<file path="config.mk">
export PLATFORM = asap7
export DESIGN_NAME = wb_modport_device
export DESIGN_NICKNAME = d
export VERILOG_FILES = /design/src/rtl/wb_modport_device.sv
export SDC_FILE = /design/constraint.sdc
export NUM_CORES = 1
export LEC_CHECK = 0
export BUFFER_PORTS_ARGS = -buffer_cell BUFx2_ASAP7_75t_R
export CAP_MARGIN = 20
export CORE_ASPECT_RATIO = 1.2
export CORE_UTILIZATION = 44
export CORNER = BC
export CTS_CLUSTER_DIAMETER = 15
export DETAILED_ROUTE_END_ITERATION = 10
export PLACE_DENSITY = 0.74
export SLEW_MARGIN = 20
export SYNTH_ARGS = -nofsm -noshare
export SYNTH_HDL_FRONTEND = slang
export SYNTH_SLANG_ARGS = --single-unit
</file>
<file path="constraint.sdc">
# times in ps, capacitances in fF
create_clock -name clk_i -period 440 [get_ports clk_i]
set_input_delay 44 -clock clk_i [delete_from_list [all_inputs] [get_ports clk_i]]
set_output_delay 44 -clock clk_i [all_outputs]
set_load 0.5 [all_outputs]
</file>
<file path="src/rtl/wb_modport_device.sv">
// wb_modport_device: Wishbone B4 classic device endpoint backed by a FIFO; writes push, reads pop.
module wb_modport_device #(
   parameter int DAT_WIDTH   = 8,
   parameter int DEPTH       = 4,
   parameter int WAIT_STATES = 0
) (
   input  logic                 clk_i,
   input  logic                 rst_i,
   input  logic                 cyc_i,
   input  logic                 stb_i,
   input  logic                 we_i,
   input  logic [DAT_WIDTH-1:0] dat_i,
   output logic                 ack_o,
   output logic                 err_o,
   output logic                 rty_o,
   output logic [DAT_WIDTH-1:0] dat_o
);
   localparam int PW = $clog2(DEPTH);
   localparam int CW = $clog2(DEPTH + 1);
   localparam logic [3:0] WS = 4'(WAIT_STATES);
   localparam logic [PW-1:0] LAST = PW'(DEPTH - 1);
   typedef enum logic [1:0] {IDLE, WAIT, RESP} state_t;
   state_t state_q, state_d;
   logic [3:0] cnt_q, cnt_d;
   logic [DAT_WIDTH-1:0] mem_q [DEPTH];
   logic [PW-1:0] wr_ptr_q, rd_ptr_q;
   logic [CW-1:0] count_q;
   logic req, rsp, full, empty, push, pop;
   assign req   = cyc_i && stb_i;
   assign full  = count_q == CW'(DEPTH);
   assign empty = count_q == '0;
   assign push  = ack_o && we_i;
   assign pop   = ack_o && !we_i;
   assign rty_o = 1'b0;
   always_ff @(posedge clk_i) begin
      if (rst_i) begin
         state_q <= IDLE;
         cnt_q   <= '0;
      end else begin
         state_q <= state_d;
         cnt_q   <= cnt_d;
      end
   end
   // A dropped request anywhere in the wait sequence falls back to IDLE silently.
   always_comb begin
      state_d = IDLE;
      cnt_d   = cnt_q;
      if (WS != 4'd0 && req)
         unique case (state_q)
            IDLE: begin
               cnt_d   = 4'd1;
               state_d = (WS == 4'd1) ? RESP : WAIT;
            end
            WAIT: begin
               cnt_d   = cnt_q + 4'd1;
               state_d = (cnt_d == WS) ? RESP : WAIT;
            end
            default: state_d = IDLE;
         endcase
   end
   always_comb begin
      rsp   = !rst_i && req && (WS == 4'd0 || state_q == RESP);
      ack_o = rsp && (we_i ? !full : !empty);
      err_o = rsp && (we_i ? full : empty);
      dat_o = (rsp && !we_i && !empty) ? mem_q[rd_ptr_q] : '0;
   end
   always_ff @(posedge clk_i) begin
      if (rst_i) begin
         wr_ptr_q <= '0;
         rd_ptr_q <= '0;
         count_q  <= '0;
      end else if (push) begin
         wr_ptr_q <= (wr_ptr_q == LAST) ? '0 : wr_ptr_q + 1'b1;
         count_q  <= count_q + 1'b1;
      end else if (pop) begin
         rd_ptr_q <= (rd_ptr_q == LAST) ? '0 : rd_ptr_q + 1'b1;
         count_q  <= count_q - 1'b1;
      end
   end
   always_ff @(posedge clk_i) begin
      if (push) mem_q[wr_ptr_q] <= dat_i;
   end
endmodule

</file>
==> flow_summary.json, run 1 <==
{
  "status": "finished clean",
  "dr.pass1.iters": 4,
  "powerDensity_nw_per_um2": 8179,
  "antenna_cells": 0,
  "fin_skew_ps": 3.229,
  "avgSynthCellArea_um2": 0.1243,
  "stdcell_area_um2": 33.39,
  "grt_pass1_wl_um": 923,
  "dp_hpwl_um": 392.3,
  "clk_pin_slew_ps": 27,
  "fin_setup_tns_ps": 0,
  "drc_errors": 0,
  "place.port_buffers": 22,
  "track_usage_pct": 6.772,
  "drt-vias-per-instance": 6.482,
  "worstSetupPathType": "reg2out",
  "root_buffer": "BUFx2",
  "coreArea_um2": 67.84,
  "yosysTopAreaCell": "DFFHQNx1",
  "postPlaceCellArea_um2": 32.76,
  "syn_nets": 262,
  "synth.distinct_cells": 26,
  "path_cells": "OA211x2 -> OA21x2 -> BUFx2",
  "die_h_um": 11.19,
  "synth-xor-area-share_pct": 0.5184,
  "worstSkewPairLatency_ps": 39,
  "max_cap_violations": 0,
  "drv_slew": 0,
  "synth_seq_cells": 41,
  "chipWidth_um": 9.654,
  "critPathBufInv": 1,
  "cp_top_family": "flip-flops",
  "synth_simple_gate_area_share_pct": 26.96,
  "endpoint_kind": "output pin",
  "drt_iter0_drc": 57,
  "place_inst": 320,
  "htree_levels": 2,
  "tightest_slew_ps": 223.4,
  "wirelength_um": 554,
  "synthTopCellsByArea": "DFFHQNx1 39%, AND4x1 11%, AO21x1 7.4%, OA211x2 6.4%, INVx1 5.5%",
  "period_needed_ps": 289.8,
  "crit_slowest_cell": "DFFHQNx1",
  "cts_resized": 0,
  "rsz0062_at_grt": "no",
  "grt_overflow_total": 0,
  "netlist_area_um2": 30.94,
  "arrival_ps": 246,
  "grt_pass1_vias": 1932,
  "fmax_mhz": 3451,
  "cts_buffers": 5,
  "dr_total_vias": 2126,
  "cts_sinks": 41,
  "setup_viol": 0,
  "post-route-util_pct": 49.22,
  "ioPinCount": 24,
  "ant_nets": 0,
  "cts_setup_buffers": 0,
  "hold_ws_ps": 12.74,
  "synth_compound_area_share_pct": 22.53,
  "grt_max_degree": 40,
  "vdd_drop_max_mv": 1.925,
  "start_util_pct": 45.61,
  "cts_buffer_depth": 2,
  "hold_class": "in2reg",
  "drive_gt1_share_pct": 30.15,
  "yosys_warnings": 1,
  "max_stage_delay_ps": 106,
  "slew_headroom_pct": 30.19,
  "fin_nets": 274,
  "cp-start-kind": "register",
  "placementRows": 33,
  "routedWlPerCell_um": 1.689,
  "power.leakage_nw": 20.68,
  "gp_congestion": 0.5216,
  "crit_fanout": 32,
  "synthAdderAreaFrac_pct": 0,
  "required_ps": 396,
  "stdcell_count": 328,
  "area_delta_synth_final_pct": 7.916,
  "finalHoldViolations": 0,
  "postCtsHoldBufs": 0,
  "postSynthCellCount": 249,
  "ys_seq_area_share_pct": 38.64,
  "fp.dieArea_um2": 108.0,
  "cts_tree": "done",
  "synth_top_cell_area_share_pct": 38.64,
  "fin_crit_sh_pct": 65.87,
  "synth_comb_area_leader": "simple AND/OR/NAND/NOR gates"
}
-- cells in the mapped netlist --
library cell  number
OR2x2              3
BUFx6f             6
AO31x2             1
AND3x1             8
AOI21x1            2
OA211x2           17
AND5x1             2
OA21x2             9
BUFx3              2
AO21x1            26
INVx1             39
AOI221x1           1
INVx2              1
DFFHQNx1          41
TIELOx1            1
BUFx2              9
XNOR2x2            1
NAND2x1           18
OR3x1              2
NAND3x2            1
AO21x2            11
AND2x2             4
NAND2x2            1
AND4x1            33
NOR2x1             5
NAND3x1            5
-- layer usage --
metal	track usage (%)	up-vias	routed length [um]
M1	-	886	-
M2	15.90	1124	226
M3	12.84	102	268
M4	2.306	14	46
M5	2.092	0	13
M6	0	0	0
M7	0	-	0
-- per-stage QoR --
stage | setup slack [ps] | power (mW)
2_1_floorplan | 264.5 | 0.2007
3_3_place_gp | 166.2 | 0.2069
3_5_place_dp | 161.0 | 0.2073
4_1_cts | 153.8 | 0.2740
5_1_grt | 142.9 | 0.2815
6_report | 150.2 | 0.2731
-- final timing paths --
path	start	to	slack [ps]	depth (start not counted)
setup / recovery	register	dat_o[3]	150	3
hold / removal	rst_i	count_q[1]	13	2
setup reg to reg	count_q[0]	mem_q[1][2]	216	4
hold reg to reg	mem_q[3][7]	mem_q[3][7]	46	2
-- sequential cells by signal (all words and copies together), names as in the netlist, named ones only --
register / flops
wr_ptr_q: 2
mem_q: 32
rd_ptr_q: 2
count_q: 3
-- worst reg2reg max path, stage delays in order, from the launching register on --
cell and delay (ps):
DFFHQNx1 63, NAND2x2 12, OR2x2 55, NAND3x1 59
AO21x2 27
-- layout make-up --
class	count	area (um2)
clock buffers	7	0.5540
multi-input cells	150	15.47
fillers	368	34.45
inverters	40	1.764
clock inverters	1	0.07290
repair buffers	22	1.604
well taps	66	1.925
tie cells	1	0.04374
flip-flops and latches	41	11.96
-- cells by family (layout without fill, tap and decap cells) --
kind of cell    after synthesis  count (layout)
simple gates                 82              82
other cells                   1               1
flops                        41              41
compound gates               67              67
xor+xnor                      1               1
buf+inv                      57              70
-- where the power goes --
group,switching (mW),total (mW),internal [mW]
combinational,0.0165,0.0389,0.0224
clock,0.0463,0.0713,0.0250
sequential,0.00741,0.163,0.155
total,0.0703,0.273,0.203
-- cell usage in the layout (no fill, tap or decap) --
master,netlist,layout
AND2x2,4,4
AND3x1,8,8
AND4x1,33,33
AND5x1,2,2
AO21x1,26,26
AO21x2,11,11
AO31x2,1,1
AOI21x1,2,2
AOI221x1,1,1
BUFx2,9,28
BUFx4f,0,1
DFFHQNx1,41,41
INVx1,39,39
INVx2,1,1
INVx3,0,1
NAND2x1,18,18
NAND2x2,1,1
NAND3x1,5,5
NAND3x2,1,1
NOR2x1,5,5
OA211x2,17,17
OA21x2,9,9
OR2x2,3,3
OR3x1,2,2
TIELOx1,1,1
XNOR2x2,1,1
No activity file was read; power rests on OpenSTA's default activity.
==> inputs of run 2 (changes only) <==
==> constraint.sdc (replaced) <==
# times in ps, capacitances in fF
create_clock -name clk_i -period 300 [get_ports clk_i]
set_input_delay 30 -clock clk_i [delete_from_list [all_inputs] [get_ports clk_i]]
set_output_delay 30 -clock clk_i [all_outputs]
set_load 0.5 [all_outputs]
==> run 2 against run 1 <==
Worst hold slack worse by 2.9 ps. Clock power is 94% higher. Clock-buffer cell count rose by 1. Largest power group unchanged. Highest routed layer unchanged. Setup slack got worse by 91 ps. Critical path type unchanged. Non-clock buffer count grew 5. Routed wire length is 0.18% higher. Via count rose by 0.75%. Critical path depth rose by 1. Clock skew decreased by 0.19 ps. Cell area increased by 2.1%. Critical endpoint is now dat_o[2]. Combinational power up 48%.
==> flow_summary.json, run 2 (same netlist as run 1, synthesis figures left out) <==
{
  "dp_hpwl_um": 408.1,
  "grt_pass1_vias": 2015,
  "cts_tree": "done",
  "dr.pass1.iters": 4,
  "finalHoldViolations": 0,
  "place_inst": 324,
  "ant_nets": 0,
  "critPathBufInv": 1,
  "grt_max_degree": 33,
  "area_delta_synth_final_pct": 10.18,
  "fin_setup_tns_ps": 0,
  "tightest_slew_ps": 90.77,
  "die_h_um": 11.19,
  "cts_buffers": 5,
  "track_usage_pct": 6.724,
  "fin_nets": 279,
  "status": "finished clean",
  "multi_input_area_um2": 15.47,
  "htree_levels": 2,
  "reg_top3": "mem_q (32), count_q (3)",
  "drive_gt1_share_pct": 31.46,
  "cts_sinks": 41,
  "m3_usage_pct": 14.09,
  "grt_pass1_wl_um": 902,
  "cp-start-kind": "register",
  "fp.dieArea_um2": 108.0,
  "drt-vias-per-instance": 6.432,
  "clk_pin_slew_ps": 26,
  "wirelength_um": 555,
  "start_util_pct": 45.61,
  "endpoint_kind": "output pin",
  "worstSkewPairLatency_ps": 39,
  "drc_errors": 0,
  "period_needed_ps": 241.2,
  "routedWlPerCell_um": 1.667,
  "cp_top_family": "simple AND/OR/NAND/NOR gates",
  "nFillCells": 372,
  "r2r_setup_slack_ps": 88,
  "fin_crit_sh_pct": 80.39,
  "stdcell_count": 333,
  "place.port_buffers": 22,
  "grt_overflow_total": 0,
  "grtUsagem4_pct": 2.776,
  "vdd_drop_max_mv": 2.584,
  "gp_congestion": 0.5160,
  "arrival_ps": 211,
  "antenna_cells": 0,
  "root_buffer": "BUFx2",
  "chipWidth_um": 9.654,
  "hold_class": "in2reg",
  "layout_commonest_cell": "DFFHQNx1",
  "fin_skew_ps": 3.042,
  "max_stage_delay_ps": 56,
  "drt_iter0_drc": 45,
  "final_cell_mix": "41 x DFFHQNx1, 39 x INVx1, 33 x AND4x1",
  "setup_viol": 0,
  "slew_headroom_pct": 71.64,
  "max_cap_violations": 0,
  "crit_slowest_cell": "DFFHQNx1",
  "use_m2_pct": 13.76,
  "path_cells": "NAND3x1 -> AND5x1 -> OA21x2 -> BUFx2",
  "dr_total_vias": 2142,
  "rsz0062_at_grt": "no",
  "cts_setup_buffers": 0,
  "power.leakage_nw": 21.54,
  "powerDensity_nw_per_um2": 12730,
  "required_ps": 270,
  "ioPinCount": 24,
  "coreArea_um2": 67.84,
  "cts_buffer_depth": 2,
  "fmax_mhz": 4147,
  "drv_slew": 0,
  "placementRows": 33,
  "largest_register_ffs": 32,
  "busiest_layer": "M3",
  "regArea_um2": 11.96,
  "crit_fanout": 11,
  "worstSetupPathType": "reg2out",
  "top_register": "mem_q"
}
run 2: layout make-up:
type                            count  share of cell area (%)
Tie cell                            1                  0.1283
Multi-Input combinational cell    150                   45.38
Tap cell                           66                   5.646
Timing Repair Buffer               27                   5.945
Clock buffer                        8                   2.652
Sequential cell                    41                   35.07
Inverter                           40                   5.175
run 2: repair_timing:
item                                   4_1_cts  5_1_grt
setup endpoints to repair                    0        0
resized for setup                            0        0
endpoints found under the hold margin        1        0
hold buffers                                 1        0
run 2: final timing paths:
path               startpoint          end  cells past startpoint
setup / recovery   count_q[2]     dat_o[2]                      4
hold / removal          rst_i   count_q[1]                      3
hold reg to reg   mem_q[3][2]  mem_q[3][2]                      2
setup reg to reg   count_q[0]  mem_q[1][1]                      5
run 2: worst reg2reg max path, stage delays in order, from the launching register on:
cell	delay [ps]
DFFHQNx1	61
NAND2x2	20
OR2x2	48
BUFx3	37
AND4x1	25
AO21x2	13
run 2: per-layer routing:
layer,part of all wire [%],routed length [um]
M7,0,0
M6,0,0
M5,2.3,13
M4,9.0,50
M3,52,286
M2,37,205
run 2: report_power, final:
part / leakage (nW) / switching, mW / total (mW) / internal [mW]
combinational: 14.1 / 0.0242 / 0.0574 / 0.0332
clock: 0.718 / 0.0663 / 0.138 / 0.0718
sequential: 6.69 / 0.0106 / 0.239 / 0.228
run 2: through the flow:
step | util [%] | power [mW] | area, um2 | hold WS [ps] | setup WS, ps
after floorplan | - | 0.2944 | 30.94 | 24.73 | 138.4
after global placement | 48.81 | 0.3029 | 33.11 | 41.91 | 91.40
after detailed placement | 48.81 | 0.3038 | 33.11 | 42.45 | 88.69
after CTS | 50.25 | 0.4347 | 34.09 | 8.765 | 56.22
after global routing | 50.25 | 0.4453 | 34.09 | 7.460 | 47.07
final | 50.25 | 0.4341 | 34.09 | 9.876 | 58.84
==> inputs of run 3 (changes only) <==
==> constraint.sdc (replaced) <==
# times in ps, capacitances in fF
create_clock -name clk_i -period 237 [get_ports clk_i]
set_input_delay 23.7 -clock clk_i [delete_from_list [all_inputs] [get_ports clk_i]]
set_output_delay 23.7 -clock clk_i [all_outputs]
set_load 0.5 [all_outputs]
==> run 3 against run 2 <==
Clock power is 4% lower. Cell area rose by 0.13%. Worst hold slack lost 4.9 ps. Setup slack lost 44 ps. Die area is the same. Clock skew fell by 0.37 ps. Sequential power is 26% higher. Largest cell class unchanged.
==> flow_summary.json, run 3 (same netlist as run 1, synthesis figures left out) <==
{
  "layout_commonest_cell": "DFFHQNx1",
  "cts_sinks": 41,
  "crit_fanout": 11,
  "drt_iter0_drc": 72,
  "worstSetupPathType": "reg2out",
  "placementRows": 33,
  "drive_gt1_share_pct": 32.09,
  "chipWidth_um": 9.654,
  "wirelength_um": 551,
  "root_buffer": "BUFx2",
  "antenna_cells": 0,
  "drv_slew": 0,
  "p_int_uw": 377.0,
  "status": "finished clean",
  "powerDensity_nw_per_um2": 14850,
  "min_path_cells": 3,
  "area_delta_synth_final_pct": 10.32,
  "required_ps": 213,
  "final_cell_mix": "41 x DFFHQNx1, 39 x INVx1, 33 x AND4x1",
  "hold_ws_ps": 5.004,
  "place_ws_ps": 40.94,
  "max_cap_violations": 0,
  "die_h_um": 11.19,
  "dr_total_vias": 2124,
  "setup_slack_ps": 15.25,
  "drt-vias-per-instance": 6.359,
  "setup_viol": 0,
  "cp-start-kind": "register",
  "cts_setup_buffers": 0,
  "htree_levels": 2,
  "p_clk_share_pct": 26.1,
  "period_needed_ps": 221.8,
  "start_util_pct": 45.61,
  "top_register": "mem_q",
  "worstSkewPairLatency_ps": 39,
  "swShare_pct": 25.62,
  "crit_slowest_cell": "DFFHQNx1",
  "gp_congestion": 0.5154,
  "pwr-share-seq_pct": 59.5,
  "fin_crit_sh_pct": 93.57,
  "grt_max_degree": 40,
  "ant_nets": 0,
  "wl_m4_um": 54,
  "arrival_ps": 198,
  "track_usage_pct": 6.542,
  "power.leakage_nw": 21.59,
  "m3WireLength_um": 279,
  "dp_hpwl_um": 371.9,
  "fin_nets": 280,
  "clk_pin_slew_ps": 26,
  "grt_overflow_total": 0,
  "finalHoldViolations": 0,
  "slew_headroom_pct": 78.53,
  "reg_top3": "mem_q (32), count_q (3)",
  "cts_buffers": 5,
  "grt_pass1_vias": 1951,
  "grt_pass1_wl_um": 885,
  "rsz0062_at_grt": "no",
  "path_cells": "NAND3x1 -> AND5x2 -> OA21x2 -> BUFx2",
  "coreArea_um2": 67.84,
  "wl_m2_um": 203,
  "cts_tree": "done",
  "post-route-util_pct": 50.31,
  "tightest_slew_ps": 68.69,
  "endpoint_kind": "output pin",
  "fp.dieArea_um2": 108.0,
  "place.port_buffers": 22,
  "largest_register_ffs": 32,
  "worstRegToRegCells": 5,
  "fmax_mhz": 4510,
  "drc_errors": 0,
  "p_switching_uw": 129.9,
  "ioPinCount": 24,
  "fin_skew_ps": 2.668,
  "routedWlPerCell_um": 1.650,
  "dr.pass1.iters": 4,
  "vdd_drop_max_mv": 3.183,
  "hold_class": "in2reg",
  "cts_buffer_depth": 2,
  "p_comb_share_pct": 14.4,
  "max_stage_delay_ps": 60,
  "fin_setup_tns_ps": 0
}
run 3: cell types whose count changed in the layout (fill, tap and decap cells not counted):
cell,before,now
AND5x1,2,1
AND5x2,0,1
BUFx12,2,0
BUFx4f,0,1
BUFx6f,0,1
INVx3,0,1
run 3: power groups by stage:
| stage | sequential (mW) | clock, mW | combinational [mW] |
|---|---|---|---|
| 6_report | 0.302 | 0.132 | 0.0730 |
| 5_1_grt | 0.303 | 0.140 | 0.0768 |
| 4_1_cts | 0.302 | 0.134 | 0.0725 |
| 3_5_place_dp | 0.312 | 0 | 0.0717 |
| 3_3_place_gp | 0.312 | 0 | 0.0714 |
| 2_1_floorplan | 0.311 | 0 | 0.0621 |
run 3: worst max-delay path: cells and delay by family (launching register included):
kind            cells  cell delay (ps)
flops               1               60
buf+inv             1               12
compound gates      1               21
simple gates        2               63
run 3: final cells by class:
type	count	area (um2)
repair buffers	28	2.172
tie cells	1	0.04374
inverters	40	1.764
fillers	383	33.71
flip-flops and latches	41	11.96
well taps	66	1.925
clock buffers	7	0.5540
multi-input cells	150	15.64
clock inverters	1	0.07290
run 3: routing by layer:
layer  GRT usage [%]  share of wire, %  up-vias
M2             14.66                37     1103
M4             2.111               9.8       12
M7                 0                 0        -
M1                 -                 -      898
M6                 0                 0        0
M3             13.13                51      111
M5             1.934               2.2        0
run 3: per-stage QoR:
step | power [mW] | cell area [um2] | instances
5_1_grt | 0.5200 | 34.13 | 334
2_1_floorplan | 0.3726 | 30.94 | 249
6_report | 0.5069 | 34.13 | 334
3_5_place_dp | 0.3841 | 33.26 | 325
4_1_cts | 0.5079 | 33.96 | 334
3_3_place_gp | 0.3838 | 33.26 | 325
run 3: worst paths after layout:
kind	start	endpoint	slack, ps
setup reg to reg	count_q[0]	mem_q[1][5]	41
hold reg to reg	mem_q[3][0]	mem_q[3][0]	46
setup / recovery	count_q[0]	dat_o[7]	15
hold / removal	rst_i	count_q[1]	5
run 3: what timing repair did:
action	CTS	global route
endpoints found under the setup margin	0	8
hold buffers	1	0
hold endpoints to repair	1	0
resized for setup	0	1
